<file path="config.mk">
export PLATFORM = asap7
export DESIGN_NAME = uart_core_param
export DESIGN_NICKNAME = d
export VERILOG_FILES = /design/src/rtl/uart_core_param.sv
export SDC_FILE = /design/constraint.sdc
export NUM_CORES = 1
export LEC_CHECK = 0
export BUFFER_PORTS_ARGS = -buffer_cell BUFx4_ASAP7_75t_R
export CORE_MARGIN = 0.5
export CORE_UTILIZATION = 45
export CORNER = BC
export DETAILED_ROUTE_END_ITERATION = 7
export PLACE_DENSITY = 0.74
export REMOVE_ABC_BUFFERS = 1
export SYNTH_ARGS = -nofsm -noshare
export SYNTH_HDL_FRONTEND = slang
export SYNTH_SLANG_ARGS = --single-unit
</file>
<file path="constraint.sdc">
# times in ps, capacitances in fF
create_clock -name clk_i -period 640 [get_ports clk_i]
set_clock_uncertainty 5 [all_clocks]
set_input_delay 192 -clock clk_i [delete_from_list [all_inputs] [get_ports clk_i]]
set_output_delay 192 -clock clk_i [all_outputs]
set_load 0.5 [all_outputs]
</file>
<file path="src/rtl/uart_core_param.sv">
// Parametrised fabric UART: TX serialiser, RX deserialiser with 2-FF synchroniser,
// mid-bit sampling, start-glitch rejection, error pulses and a first-word-fall-through RX FIFO.
module uart_core_param #(
  parameter int CLK_FREQ      = 40_000_000,
  parameter int BAUD          = 115_200,
  parameter int DATA_BITS     = 8,
  parameter int PARITY        = 0,
  parameter int STOP_BITS     = 1,
  parameter int RX_FIFO_DEPTH = 16
) (
  input  logic                 clk_i,
  input  logic                 reset_n_i,
  input  logic                 uart_rxd_i,
  output logic                 uart_txd_o,
  input  logic [DATA_BITS-1:0] tx_data_i,
  input  logic                 tx_valid_i,
  output logic                 tx_ready_o,
  output logic                 tx_busy_o,
  output logic [DATA_BITS-1:0] rx_data_o,
  output logic                 rx_valid_o,
  input  logic                 rx_ready_i,
  output logic                 rx_parity_err_o,
  output logic                 rx_frame_err_o,
  output logic                 rx_overflow_o
);
  localparam int DIV = (CLK_FREQ + BAUD/2) / BAUD;
  localparam int CW  = $clog2(DIV);
  localparam int AW  = $clog2(RX_FIFO_DEPTH);
  localparam logic [CW-1:0] LAST  = CW'(DIV - 1);
  localparam logic [CW-1:0] HALF  = CW'(DIV/2 - 1);
  localparam logic [3:0]    DLAST = 4'(DATA_BITS - 1);
  localparam logic [3:0]    SLAST = 4'(STOP_BITS - 1);
  localparam logic [AW:0]   FULL  = (AW+1)'(RX_FIFO_DEPTH);
  localparam bit PEN  = (PARITY != 0);
  localparam bit PODD = (PARITY == 1);

  typedef enum logic [2:0] {S_IDLE, S_START, S_DATA, S_PAR, S_STOP} st_t;

  // ---------------- TX ----------------
  st_t                  tx_st, tx_st_n;
  logic [CW-1:0]        tx_cnt, tx_cnt_n;
  logic [3:0]           tx_bit, tx_bit_n;
  logic [DATA_BITS-1:0] tx_sh, tx_sh_n;
  logic                 tx_par, tx_par_n, txd_n, tx_tick;

  assign tx_tick   = (tx_cnt == LAST);
  assign tx_busy_o = ~tx_ready_o;

  always_comb begin
    tx_st_n    = tx_st;
    tx_cnt_n   = tx_cnt + CW'(1);
    tx_bit_n   = tx_bit;
    tx_sh_n    = tx_sh;
    tx_par_n   = tx_par;
    txd_n      = uart_txd_o;
    tx_ready_o = 1'b0;
    case (tx_st)
      S_IDLE: begin
        tx_ready_o = 1'b1;
        tx_cnt_n   = '0;
        txd_n      = 1'b1;
      end
      S_START: if (tx_tick) begin
        tx_st_n  = S_DATA;
        tx_cnt_n = '0;
        tx_bit_n = '0;
        txd_n    = tx_sh[0];
      end
      S_DATA: if (tx_tick) begin
        tx_cnt_n = '0;
        if (tx_bit == DLAST) begin
          tx_bit_n = '0;
          if (PEN) begin
            tx_st_n = S_PAR;
            txd_n   = tx_par;
          end else begin
            tx_st_n = S_STOP;
            txd_n   = 1'b1;
          end
        end else begin
          tx_bit_n = tx_bit + 4'(1);
          tx_sh_n  = tx_sh >> 1;
          txd_n    = tx_sh[1];
        end
      end
      S_PAR: if (tx_tick) begin
        tx_st_n  = S_STOP;
        tx_cnt_n = '0;
        tx_bit_n = '0;
        txd_n    = 1'b1;
      end
      S_STOP: if (tx_tick) begin
        tx_cnt_n = '0;
        if (tx_bit == SLAST) begin
          tx_ready_o = 1'b1;
          tx_st_n    = S_IDLE;
          txd_n      = 1'b1;
        end else begin
          tx_bit_n = tx_bit + 4'(1);
        end
      end
      default: tx_st_n = S_IDLE;
    endcase
    // Accept in idle or in the last stop cycle; the latter gives back-to-back frames.
    if (tx_ready_o && tx_valid_i) begin
      tx_st_n  = S_START;
      tx_cnt_n = '0;
      txd_n    = 1'b0;
      tx_sh_n  = tx_data_i;
      tx_par_n = (^tx_data_i) ^ PODD;
    end
  end

  always_ff @(posedge clk_i or negedge reset_n_i) begin
    if (!reset_n_i) begin
      tx_st      <= S_IDLE;
      tx_cnt     <= '0;
      tx_bit     <= '0;
      tx_sh      <= '0;
      tx_par     <= 1'b0;
      uart_txd_o <= 1'b1;
    end else begin
      tx_st      <= tx_st_n;
      tx_cnt     <= tx_cnt_n;
      tx_bit     <= tx_bit_n;
      tx_sh      <= tx_sh_n;
      tx_par     <= tx_par_n;
      uart_txd_o <= txd_n;
    end
  end

  // ---------------- RX ----------------
  logic [1:0]           sync;
  logic                 rxs, rxs_d, rx_tick;
  st_t                  rx_st, rx_st_n;
  logic [CW-1:0]        rx_cnt, rx_cnt_n;
  logic [3:0]           rx_bit, rx_bit_n;
  logic [DATA_BITS-1:0] rx_sh, rx_sh_n, push_d;
  logic                 rx_par, rx_par_n, push_n, perr_n, ferr_n, push_q;

  assign rxs     = sync[1];
  assign rx_tick = (rx_cnt == LAST);

  always_comb begin
    rx_st_n  = rx_st;
    rx_cnt_n = rx_cnt + CW'(1);
    rx_bit_n = rx_bit;
    rx_sh_n  = rx_sh;
    rx_par_n = rx_par;
    push_n   = 1'b0;
    perr_n   = 1'b0;
    ferr_n   = 1'b0;
    case (rx_st)
      // Edge-triggered start: a line held low after a break never restarts a frame.
      S_IDLE: begin
        rx_cnt_n = '0;
        if (rxs_d && !rxs) rx_st_n = S_START;
      end
      S_START: if (rx_cnt == HALF) begin
        rx_cnt_n = '0;
        rx_bit_n = '0;
        rx_st_n  = rxs ? S_IDLE : S_DATA;
      end
      S_DATA: if (rx_tick) begin
        rx_cnt_n = '0;
        rx_sh_n  = {rxs, rx_sh[DATA_BITS-1:1]};
        if (rx_bit == DLAST) rx_st_n = PEN ? S_PAR : S_STOP;
        else                 rx_bit_n = rx_bit + 4'(1);
      end
      S_PAR: if (rx_tick) begin
        rx_cnt_n = '0;
        rx_par_n = rxs;
        rx_st_n  = S_STOP;
      end
      S_STOP: if (rx_tick) begin
        rx_cnt_n = '0;
        rx_st_n  = S_IDLE;
        if (!rxs)                                      ferr_n = 1'b1;
        else if (PEN && ((^rx_sh) ^ rx_par ^ PODD))    perr_n = 1'b1;
        else                                           push_n = 1'b1;
      end
      default: rx_st_n = S_IDLE;
    endcase
  end

  always_ff @(posedge clk_i or negedge reset_n_i) begin
    if (!reset_n_i) begin
      sync            <= 2'b11;
      rxs_d           <= 1'b1;
      rx_st           <= S_IDLE;
      rx_cnt          <= '0;
      rx_bit          <= '0;
      rx_sh           <= '0;
      rx_par          <= 1'b0;
      push_q          <= 1'b0;
      push_d          <= '0;
      rx_parity_err_o <= 1'b0;
      rx_frame_err_o  <= 1'b0;
    end else begin
      sync            <= {sync[0], uart_rxd_i};
      rxs_d           <= rxs;
      rx_st           <= rx_st_n;
      rx_cnt          <= rx_cnt_n;
      rx_bit          <= rx_bit_n;
      rx_sh           <= rx_sh_n;
      rx_par          <= rx_par_n;
      push_q          <= push_n;
      push_d          <= rx_sh;
      rx_parity_err_o <= perr_n;
      rx_frame_err_o  <= ferr_n;
    end
  end

  // ---------------- RX FIFO (first-word-fall-through) ----------------
  logic [DATA_BITS-1:0] mem [RX_FIFO_DEPTH];
  logic [AW-1:0]        wp, rp;
  logic [AW:0]          fcnt;
  logic                 pop, full, wr;

  assign rx_valid_o = (fcnt != '0);
  assign rx_data_o  = mem[rp];
  assign pop        = rx_valid_o & rx_ready_i;
  assign full       = (fcnt == FULL);
  assign wr         = push_q & (~full | pop);

  always_ff @(posedge clk_i or negedge reset_n_i) begin
    if (!reset_n_i) begin
      for (int i = 0; i < RX_FIFO_DEPTH; i++) mem[i] <= '0;
      wp            <= '0;
      rp            <= '0;
      fcnt          <= '0;
      rx_overflow_o <= 1'b0;
    end else begin
      rx_overflow_o <= push_q & full & ~pop;
      if (wr) begin
        mem[wp] <= push_d;
        wp      <= wp + AW'(1);
      end
      if (pop) rp <= rp + AW'(1);
      case ({wr, pop})
        2'b10:   fcnt <= fcnt + (AW+1)'(1);
        2'b01:   fcnt <= fcnt - (AW+1)'(1);
        default: fcnt <= fcnt;
      endcase
    end
  end
endmodule

</file>
== Word level (Yosys, flattened, before mapping) ==
Index checks and enable logic that the tools add are counted.

* Equal/unequal tests: 35
* Muxes and demuxes: 60
* Reduce and logical (&&, ||, !) cells: 24
* Add/sub/neg operators: 8
* Order comparisons: 3
* Bitwise logic cells: 10

{| class="wikitable"
|+ Operators with widths
! cell !! number
|-
| $bwmux W128 || 1
|-
| $mux W8 || 7
|-
| $mux W3 || 13
|-
| $mux W9 || 4
|-
| $bmux W8 S4 || 1
|-
| $demux W8 S4 || 1
|-
| $mux W4 || 8
|-
| $pmux W3 S5 || 2
|-
| $pmux W9 S3 || 1
|-
| $ne A2 B2 Y1 const B || 11
|-
| $add A9 B1 Y9 const B || 2
|-
| $eq A9 B9 Y1 const B || 2
|-
| $ne A3 B3 Y1 const B || 6
|-
| $pmux W9 S2 || 1
|-
| $add A4 B1 Y4 const B || 4
|-
| $mux W1 || 15
|-
| $eq A3 B2 Y1 const B || 4
|-
| $pmux W4 S3 || 1
|-
| $reduce_and A6 Y1 || 2
|-
| $ge A5 B5 Y1 const B || 2
|-
| $not A4 Y5 || 2
|-
| $pmux W5 S2 || 1
|-
| $eq A9 B8 Y1 const B || 1
|-
| $eq A4 B3 Y1 const B || 2
|-
| other kinds (32) || 46
|}

* Register bits: 204
* Output and inout port bits: 15
* Word-level logic and storage cells: 174
* Input port bits: 13

== Longest topological paths before layout ==
Gate-level depths: netlist (run 1).

* Word-level depth: 7
* Gate-level depth with buffers: 8
* Mapped depth without buffers: 8

== Worst setup path after synthesis (run 1) ==
Ideal clock, no wire load.

* Kind: register -> output
* From: reg rp[0]
* To: out rx_data_o[0]
* Required time: 443.0 ps
* Buffers on the path: 2
* Arrival time: 179.5 ps
* Stages on the path, launching flop included: 8
* Slack: 263.5 ps
* Cell sequence: DFFASRHQNx1 > BUFx2 > BUFx2 > NAND2x1 > OA211x2 > OR3x1 > AND3x1 > AO21x1

* Cells in the longest elaborated chain, start to end: 4

{| class="wikitable"
|+ Ends and longest elaborated chain
! what !! RTL line !! RTL
|-
| start, declared || 216 || <nowiki>logic [AW-1:0] wp, rp;</nowiki>
|-
| start signal, assigned || 239 || <nowiki>if (pop) rp <= rp + AW'(1);</nowiki>
|-
| $not A4 Y5 (implied by the code) || 221 || <nowiki>assign rx_data_o = mem[rp];</nowiki>
|-
| $bmux W8 S4 || 221 ||
|-
| $mux W8 (implied by the code) (2 in a row) || 221 ||
|-
| end, declared || 19 || <nowiki>output logic [DATA_BITS-1:0] rx_data_o,</nowiki>
|}

Every way passes these cells. The select of a mux whose other input is x is not followed.

== Worst setup path after layout (run 1) ==
* From: reg rp[0]
* To: out rx_data_o[1]

Same word-level chain as after synthesis.

==> out/summary.log, run 1 <==
[run_status] status finished clean
[clock_tree] hold-fix buffer count after cts 0
[setup_path] cell-by-cell listing of the critical path BUFx6f, INVx1, AO21x1, OAI21x1, OA211x2, AO21x1, BUFx4
[clock_tree] maximum buffer depth of the clock tree 3
[timing] slew at the pin with the worst max-slew slack 184 ps
[power_and_ir_drop] Power Density 7140 mW/mm2
[setup_path] setup slack of the worst register-to-register path 345 ps
[synthesis] Cell variety after synth 38
[layout] most frequent cells in the layout DFFASRHQNx1, TIEHIx1, NAND2x1
[detailed_routing] via-per-instance ratio 7.42
[power_and_ir_drop] worst vdd ir 2150 uV
[detailed_routing] wire length per cell after detailed routing 2.14 um
[flow_run] number of max-cap violations 0
[power_and_ir_drop] power share of the sequential group 30.9%
[synthesis] Async SR Flop Fraction 100%
[detailed_routing] iteration-0 DRC count of the detailed router 425
[setup_path] worst stage delay on the critical path 86 ps
[clock_tree] insertion delay to the later sink of the worst-skew pair 75 ps
[timing] post-layout minimum cycle time 549 ps
[timing] endpoints failing setup 0
[setup_path] data arrival time of the critical path 352 ps
[global_route] combined global-route utilization of all metal layers 9.47%
[power_and_ir_drop] power share of the combinational group 37.8%
[setup_path] largest fanout on the critical path 39
[worst_hold_path] Hold Path Class flop to flop
[synthesis] total standard cell area after synthesis 162 um2
[layout] post-layout net count 1335
[setup_path] critical path data required time 443 ps
[layout] multi-input gate area in the final layout 74.1 um2
[floorplan] Die X 20.0 um
[power_and_ir_drop] Cell Int Power 838 uW
[detailed_routing] count of vias placed by the detailed router 10900
[setup_path] Buf+Inv Stages, Crit Path 3
[timing] maximum operating frequency 1820 MHz
[setup_path] type of element capturing the critical path output pin
[synthesis] register area share after synthesis 47.8%
[detailed_routing] overall routed net length 3140 um
[synthesis] Yosys warnings 1
[timing] final worst setup slack 90.8 ps
[power_and_ir_drop] switch share 34.6%
[setup_path] critical path startpoint category flop
[floorplan] core region area 357 um2
[synthesis] Avg Inst Size Synth 0.144 um2
[setup_path] classification of the worst setup path flop to output pin
[global_route] vias in the first global route 9598
[detailed_routing] first-pass iteration count of the detailed router 4
[clock_tree] number of buffers created by CTS 25
[clock_tree] H-Tree Depth 1
[power_and_ir_drop] clock network fraction of total power 31.3%
[global_route] first-pass GRT wire length 5000 um
[layout] Fillers 1791
[detailed_routing] post-route ant nets 0
[placed_design] placed wire-length estimate 2100 um
[layout] sequential cell area 77.3 um2
[clock_tree] CTS tree done
[synthesis] synthesized instance count 1121
[floorplan] number of ports placed on the die boundary 28
[global_route] total overflow reported by the global router 0
[power_and_ir_drop] leakage power figure 100 nW
[placed_design] count of buffers inserted at the top-level ports 26
[floorplan] vertical die dimension 20.0 um
[detailed_routing] DRC viols 0
[clock_tree] number of clock sinks 204
[setup_path] most frequent cell on the critical path AO21x1
[clock_tree] Clock Pin Slew Worst Setup and Hold Paths 11 ps
[synthesis] register bit total from synthesis 204
[synthesis] most instantiated flip-flop cell in the synthesis netlist DFFASRHQNx1
[setup_path] critical-path cell with the highest stage delay DFFASRHQNx1
[timing] worst relative slew slack 42.4%
[timing] count of endpoints failing hold in the final timing report 0
[floorplan] effective utilization at floorplan 45.3%
[clock_tree] number of post-CTS setup repair buffers 0
[clock_tree] root buffer cell BUFx4
[clock_tree] count of instances resized after the clock tree is built 0
[timing] Hold Slack 24.3 ps
[placed_design] DP Worst Slack 182 ps
[layout] Layout Area Growth over Synthesis 10.8%
[layout] proportion of layout cells with a drive suffix above 1 25.2%
[timing] post-route fraction of the period consumed by the critical path 85.8%
[timing] RSZ-0062 raised after global routing no
[placed_design] routability-driven placement congestion ratio 0.566
[timing] number of slew-limit violations in the final report 0
[floorplan] area of the die 399 um2
[setup_path] Worst path top cell family by delay buffers and inverters
[global_route] pin count of the biggest net entering global routing 89
[layout] n_diodes 0
[power_and_ir_drop] sw power 444 uW
[floorplan] row count 70
## final cells by class
class | count | share of cell area, %
clock buffers | 34 | 3.09
clock inverters | 4 | 0.333
inverters | 123 | 3.01
multi-input cells | 728 | 41.3
flip-flops and latches | 204 | 43.1
well taps | 140 | 2.27
tie cells | 205 | 5.00
repair buffers | 33 | 1.92
## stage by stage
stage | instance area (um2) | utilization, % | TNS, ps | std cells | total power, mW
after floorplan | 166 | - | -196 | 1260 | 0.794
after global placement | 173 | 48.5 | 0 | 1433 | 0.881
after detailed placement | 173 | 48.5 | 0 | 1433 | 0.883
after CTS | 179 | 50.2 | 0 | 1471 | 1.28
after global routing | 179 | 50.2 | 0 | 1471 | 1.32
final | 179 | 50.2 | 0 | 1471 | 1.28
## power groups by stage
| stage | logic [mW] | registers, mW | clock network (mW) |
|---|---|---|---|
| after floorplan | 0.338 | 0.455 | 0 |
| after global placement | 0.477 | 0.403 | 0 |
| after detailed placement | 0.480 | 0.404 | 0 |
| after CTS | 0.481 | 0.396 | 0.405 |
| after global routing | 0.502 | 0.398 | 0.420 |
| final | 0.484 | 0.396 | 0.402 |
## synth_stat cells, drive strengths merged, types with 14 or more instances
master / instances / area share [%]
OR3: 29 / 1.6
OA21: 83 / 5.2
OAI21: 20 / 1.4
AND4: 19 / 1.2
AND3: 56 / 3.0
NAND2: 142 / 7.7
AOI21: 81 / 5.8
OA211: 69 / 5.0
AO21: 54 / 2.9
AND2: 84 / 4.5
BUF: 64 / 3.1
INV: 123 / 3.3
DFFASRHQN: 204 / 48
NOR2: 14 / 0.76
## worst register-to-register path, stage by stage (launching register included)
cell and delay [ps]:
DFFASRHQNx1 53, AND4x2 39, AOI211x1 79, NAND2x1 77, OA21x2 28
## cell families (layout without fill, tap and decap cells)
logic type | Yosys count | in the layout | share of synthesized area [%]
and+or+nand+nor | 372 | 372 | 20.7
buffers and inverters | 187 | 194 | 6.41
AOI/OAI and AO/OA | 338 | 338 | 23.2
DFF | 204 | 204 | 47.8
adders and majority gates | 3 | 3 | 0.333
other | 2 | 205 | 0.0540
xor gates and xnor gates | 15 | 15 | 1.49
## per-layer routing
layer	global-route usage, %	routed length [um]	part of all wire, %
M3	19.3	1600	51
M7	0	0	0
M5	1.41	49	1.6
M6	0	0	0
M2	23.8	1190	38
M4	1.81	305	9.7
## path summary, 6_finish.rpt
path                                start      endpoint  depth (start not counted)
worst min register to register    sync[0]       sync[1]                          1
worst max-delay path                rp[0]  rx_data_o[1]                          7
worst min-delay path              sync[0]       sync[1]                          1
min in group asynchronous       reset_n_i     rx_bit[1]                          1
max in group asynchronous       reset_n_i       mem[56]                          2
worst max register to register    fcnt[2]       mem[36]                          4
## registers in the layout, indices dropped and copies added (netlist names), 2 cells and up
register	count
push_d	8
tx_bit	4
rx_sh	8
rp	4
tx_cnt	9
fcnt	5
rx_cnt	9
mem	128
sync	2
tx_st	3
rx_bit	4
rx_st	3
wp	4
tx_sh	8
Note: power is estimated with default switching activity, not from simulation.
==> run 2: changes to the inputs <==
--- a/config.mk
+++ b/config.mk
@@ -6,6 +6,7 @@
 export NUM_CORES = 1
 export LEC_CHECK = 0
 export BUFFER_PORTS_ARGS = -buffer_cell BUFx4_ASAP7_75t_R
+export CORE_ASPECT_RATIO = 0.75
 export CORE_MARGIN = 0.5
 export CORE_UTILIZATION = 45
 export CORNER = BC
==> out/summary.log, run 2 (synthesized netlist as in run 1, its figures left out) <==
[placed_design] routability-driven placement congestion ratio 0.578
[global_route] pin count of the biggest net entering global routing 79
[clock_tree] root buffer cell BUFx8
[worst_hold_path] Min-Delay Startpoint sync[0]
[layout] Fillers 1749
[setup_path] type of element capturing the critical path output pin
[setup_path] most frequent cell on the critical path AO21x1
[setup_path] critical path startpoint category flop
[clock_tree] maximum buffer depth of the clock tree 3
[run_status] status finished clean
[clock_tree] Clock Pin Slew Worst Setup and Hold Paths 16 ps
[clock_tree] number of post-CTS setup repair buffers 0
[detailed_routing] post-route ant nets 0
[setup_path] data arrival time of the critical path 341 ps
[floorplan] effective utilization at floorplan 45.8%
[setup_path] Buf+Inv Stages, Crit Path 2
[flow_run] number of max-cap violations 0
[timing] worst relative slew slack 20.1%
[timing] post-route fraction of the period consumed by the critical path 84.1%
[detailed_routing] overall routed net length 3230 um
[layout] post-layout net count 1323
[floorplan] core region area 353 um2
[detailed_routing] count of vias placed by the detailed router 10900
[power_and_ir_drop] overall power after layout 1.26 mW
[global_route] combined global-route utilization of all metal layers 9.76%
[clock_tree] H-Tree Depth 1
[placed_design] count of buffers inserted at the top-level ports 26
[floorplan] area of the die 399 um2
[global_route] grt M2 use 27.9%
[layout] multi-input gate area in the final layout 74.1 um2
[layout] final design area excluding fillers 178 um2
[layout] sequential cell area 77.3 um2
[setup_path] worst stage delay on the critical path 60 ps
[global_route] vias in the first global route 9267
[timing] RSZ-0062 raised after global routing no
[power_and_ir_drop] worst vdd ir 4660 uV
[timing] post-layout minimum cycle time 538 ps
[global_route] busiest layer in global routing M2
[floorplan] row count 60
[timing] count of endpoints failing hold in the final timing report 0
[setup_path] critical-path cell with the highest stage delay OA211x2
[detailed_routing] first-pass iteration count of the detailed router 4
[detailed_routing] DRC viols 0
[timing] slew at the pin with the worst max-slew slack 256 ps
[power_and_ir_drop] leakage power figure 100 nW
[clock_tree] count of instances resized after the clock tree is built 0
[layout] Layout Area Growth over Synthesis 9.63%
[clock_tree] number of clock sinks 204
[setup_path] start of the worst register-to-register path fcnt[2]
[setup_path] classification of the worst setup path flop to output pin
[setup_path] critical register-to-register path endpoint mem[64]
[setup_path] critical path data required time 443 ps
[clock_tree] number of buffers created by CTS 13
[layout] top register by number of flip-flops mem
[timing] maximum operating frequency 1860 MHz
[floorplan] number of ports placed on the die boundary 28
[global_route] first-pass GRT wire length 5080 um
[worst_hold_path] Hold Path Class flop to flop
[global_route] fraction of M4 tracks used by global routing 1.91%
[placed_design] Placed Instance Area 173 um2
[clock_tree] insertion delay to the later sink of the worst-skew pair 63 ps
[setup_path] largest fanout on the critical path 78
[setup_path] Worst path top cell family by delay compound AO/OA/AOI/OAI gates
[global_route] total overflow reported by the global router 0
[layout] proportion of layout cells with a drive suffix above 1 24.3%
[layout] most frequent cells in the layout DFFASRHQNx1, TIEHIx1, NAND2x1
[worst_hold_path] Min-Delay Path Depth 1
[clock_tree] hold-fix buffer count after cts 0
[setup_path] setup slack of the worst register-to-register path 335 ps
[setup_path] cell-by-cell listing of the critical path BUFx3, OA211x2, OA21x2, AO21x1, AO21x1, BUFx4
[global_route] M3 GRT Util 17.5%
[clock_tree] CTS tree done
[layout] non-filler instance count after layout 1434
[placed_design] placed wire-length estimate 2220 um
[placed_design] number of cells after detailed placement 1413
[floorplan] Die X 22.9 um
[detailed_routing] via-per-instance ratio 7.61
[setup_path] Worst Reg-to-Reg Cells 5
[worst_hold_path] end point of the worst hold path sync[1]
[timing] number of slew-limit violations in the final report 0
[layout] max FFs per register 128
[detailed_routing] iteration-0 DRC count of the detailed router 377
[layout] n_diodes 0
[floorplan] vertical die dimension 17.4 um
[power_and_ir_drop] Power Density 7070 mW/mm2
[detailed_routing] wire length per cell after detailed routing 2.25 um
[timing] endpoints failing setup 0
[layout] leading registers by flop count mem x128, rx_cnt x9, tx_cnt x9
run 2: cell count changes in the layout (fill, tap and decap cells not counted), moves of 3 or more:
cell	change
BUFx6f	-3
BUFx3	+3
BUFx4	-3
BUFx2	-3
BUFx16f	+10
BUFx8	-22
run 2: final cells by class:
| class | instances | share of cell area, % |
|---|---|---|
| flip-flops and latches | 204 | 43.6 |
| multi-input cells | 728 | 41.8 |
| tie cells | 205 | 5.05 |
| inverters | 123 | 3.04 |
| clock buffers | 17 | 2.60 |
| well taps | 120 | 1.97 |
| repair buffers | 33 | 1.84 |
| clock inverters | 4 | 0.189 |
run 2: metal layers:
layer	vias to the layer above	routed length, um
M7	-	0
M6	0	0
M5	0	40
M4	36	396
M1	3960	-
M2	6147	1330
M3	774	1460
run 2: worst register-to-register path: cells and delay by family (launching register included):
kind	cells	stage delay, ps
AOI/OAI and AO/OA	2	88
DFF	1	55
and+or+nand+nor	3	138
run 2: how the worst max path moves through the flow:
stage / startpoint / endpoint / slack [ps] / cells after the start
floorplan: rp[0] / rx_data_o[1] / -29 / 5
global placement: rx_ready_i / mem[66] / 206 / 6
detailed placement: rx_ready_i / mem[69] / 203 / 6
CTS: rp[0] / rx_data_o[7] / 138 / 6
global route: rp[0] / rx_data_o[7] / 113 / 6
finish: rp[0] / rx_data_o[4] / 102 / 6
run 2: power by group:
part / switching [mW] / internal [mW] / leakage [nW]
Clock: 0.172 / 0.206 / 4.80
Combinational: 0.244 / 0.245 / 71.8
Sequential: 0.0227 / 0.366 / 23.4
Total: 0.438 / 0.816 / 100
run 2: per-stage QoR:
step | hold slack [ps] | setup TNS, ps | utilization, % | worst slack [ps]
after floorplan | 25.8 | -196 | - | -29.5
after global placement | 26.3 | 0 | 48.8 | 206
after detailed placement | 26.7 | 0 | 48.8 | 203
after CTS | 26.9 | 0 | 50.2 | 138
after global routing | 27.3 | 0 | 50.2 | 113
final | 26.5 | 0 | 50.2 | 102
==> run 3: changes to the inputs <==
--- a/config.mk
+++ b/config.mk
@@ -11,7 +11,7 @@
 export CORE_UTILIZATION = 45
 export CORNER = BC
 export DETAILED_ROUTE_END_ITERATION = 7
-export PLACE_DENSITY = 0.74
+export PLACE_DENSITY = 0.76
 export REMOVE_ABC_BUFFERS = 1
 export SYNTH_ARGS = -nofsm -noshare
 export SYNTH_HDL_FRONTEND = slang
==> constraint.sdc (replaced) <==
# times in ps, capacitances in fF
create_clock -name clk_i -period 441 [get_ports clk_i]
set_clock_uncertainty 5 [all_clocks]
set_input_delay 132.3 -clock clk_i [delete_from_list [all_inputs] [get_ports clk_i]]
set_output_delay 132.3 -clock clk_i [all_outputs]
set_load 0.5 [all_outputs]
==> out/summary.log, run 3 (synthesized netlist as in run 1, its figures left out) <==
[timing] endpoints failing setup 0
[floorplan] number of ports placed on the die boundary 28
[detailed_routing] highest routed metal layer M5
[setup_path] type of element capturing the critical path output pin
[global_route] first-pass GRT wire length 5130 um
[setup_path] critical register-to-register path endpoint fcnt[3]
[detailed_routing] first-pass iteration count of the detailed router 6
[global_route] combined global-route utilization of all metal layers 9.87%
[layout] sequential cell area 77.3 um2
[timing] RSZ-0062 raised after global routing no
[setup_path] critical path data required time 304 ps
[power_and_ir_drop] worst vdd ir 8000 uV
[clock_tree] CTS tree done
[layout] top register by number of flip-flops mem
[detailed_routing] post-route ant nets 0
[clock_tree] hold-fix buffer count after cts 0
[timing] post-route fraction of the period consumed by the critical path 99.1%
[layout] proportion of layout cells with a drive suffix above 1 24.6%
[power_and_ir_drop] leakage power figure 100 nW
[clock_tree] maximum buffer depth of the clock tree 3
[layout] final design area excluding fillers 178 um2
[clock_tree] number of clock sinks 204
[detailed_routing] DRC viols 0
[clock_tree] count of instances resized after the clock tree is built 0
[layout] n_diodes 0
[timing] Hold Slack 24.4 ps
[clock_tree] H-Tree Depth 1
[timing] worst relative slew slack 49.2%
[worst_hold_path] Min-Delay Startpoint sync[0]
[timing] number of slew-limit violations in the final report 0
[setup_path] classification of the worst setup path flop to output pin
[layout] most frequent cells in the layout DFFASRHQNx1, TIEHIx1, NAND2x1
[layout] max FFs per register 128
[floorplan] row count 60
[floorplan] Die X 22.9 um
[detailed_routing] WL M3 1470 um
[power_and_ir_drop] overall power after layout 1.79 mW
[layout] Layout Area Growth over Synthesis 9.83%
[timing] count of endpoints failing hold in the final timing report 0
[timing] maximum operating frequency 2290 MHz
[setup_path] critical-path cell with the highest stage delay DFFASRHQNx1
[detailed_routing] via-per-instance ratio 7.72
[floorplan] area of the die 399 um2
[setup_path] setup slack of the worst register-to-register path 156 ps
[detailed_routing] wire length on M2 1320 um
[global_route] vias in the first global route 9575
[worst_hold_path] end point of the worst hold path sync[1]
[clock_tree] root buffer cell BUFx8
[detailed_routing] wire length per cell after detailed routing 2.29 um
[clock_tree] insertion delay to the later sink of the worst-skew pair 61 ps
[layout] multi-input gate area in the final layout 74.1 um2
[clock_tree] Clock Pin Slew Worst Setup and Hold Paths 17 ps
[clock_tree] number of buffers created by CTS 12
[placed_design] count of buffers inserted at the top-level ports 26
[run_status] status finished clean
[worst_hold_path] Hold Path Class flop to flop
[floorplan] vertical die dimension 17.4 um
[layout] post-route core utilization 50.3%
[global_route] total overflow reported by the global router 0
[layout] leading registers by flop count mem x128, rx_cnt x9, tx_cnt x9
[placed_design] Placed Instance Area 173 um2
[floorplan] core region area 353 um2
[timing] summed negative setup slack over all endpoints 0 ps
[timing] slew at the pin with the worst max-slew slack 163 ps
[global_route] pin count of the biggest net entering global routing 84
[floorplan] effective utilization at floorplan 45.8%
[detailed_routing] routed length on M4 457 um
[layout] Fillers 1722
[setup_path] start of the worst register-to-register path fcnt[2]
[detailed_routing] overall routed net length 3290 um
[setup_path] largest fanout on the critical path 70
[power_and_ir_drop] Power Density 10100 mW/mm2
[detailed_routing] iteration-0 DRC count of the detailed router 459
[clock_tree] number of post-CTS setup repair buffers 0
[placed_design] placed wire-length estimate 2280 um
[setup_path] data arrival time of the critical path 300 ps
[timing] post-layout minimum cycle time 437 ps
[worst_hold_path] Min-Delay Path Depth 1
[layout] post-layout net count 1327
[setup_path] Worst Reg-to-Reg Cells 8
[detailed_routing] count of vias placed by the detailed router 11100
[placed_design] routability-driven placement congestion ratio 0.570
[setup_path] cell-by-cell listing of the critical path BUFx6f, OA211x2, OR3x1, AND3x1, AO21x1, BUFx4
[setup_path] worst stage delay on the critical path 56 ps
[setup_path] critical path startpoint category flop
[flow_run] number of max-cap violations 0
## run 3: report_power, final
part	leakage, nW	total [mW]	internal (mW)	switching, mW
clock	4.35	0.518	0.272	0.246
sequential	23.4	0.565	0.530	0.0347
combinational	72.6	0.709	0.356	0.353
## run 3: layout make-up
| cell class | instances | share of cell area, % |
|---|---|---|
| well taps | 120 | 1.97 |
| repair buffers | 38 | 2.25 |
| inverters | 123 | 3.04 |
| flip-flops and latches | 204 | 43.5 |
| clock buffers | 17 | 2.41 |
| multi-input cells | 728 | 41.7 |
| tie cells | 205 | 5.04 |
| clock inverters | 3 | 0.131 |
## run 3: through the flow
stage               setup WS, ps  instances
detailed placement          77.3       1418
CTS                         11.1       1438
global route                1.51       1438
floorplan                   -169       1260
finish                      4.00       1438
global placement            81.6       1418
## run 3: worst max-delay path by stage
| stage | start | end |
|---|---|---|
| 4_1_cts | rp[0] | rx_data_o[1] |
| 3_5_place_dp | rp[0] | rx_data_o[1] |
| 5_1_grt | rp[0] | rx_data_o[4] |
| 6_report | rp[0] | rx_data_o[4] |
| 2_1_floorplan | rp[0] | rx_data_o[1] |
| 3_3_place_gp | rp[0] | rx_data_o[1] |
## run 3: routing by layer
metal	vias up	global-route usage (%)
M1	3968	-
M2	6245	27.5
M4	43	2.32
M3	840	17.9
M6	0	0
M7	-	0
M5	0	1.19
## run 3: critical path: cells and delay by family (launching register included)
| kind | cells | cell delay [ps] |
|---|---|---|
| AOI/OAI and AO/OA | 2 | 60 |
| and+or+nand+nor | 2 | 38 |
| buffers and inverters | 2 | 52 |
| DFF | 1 | 56 |
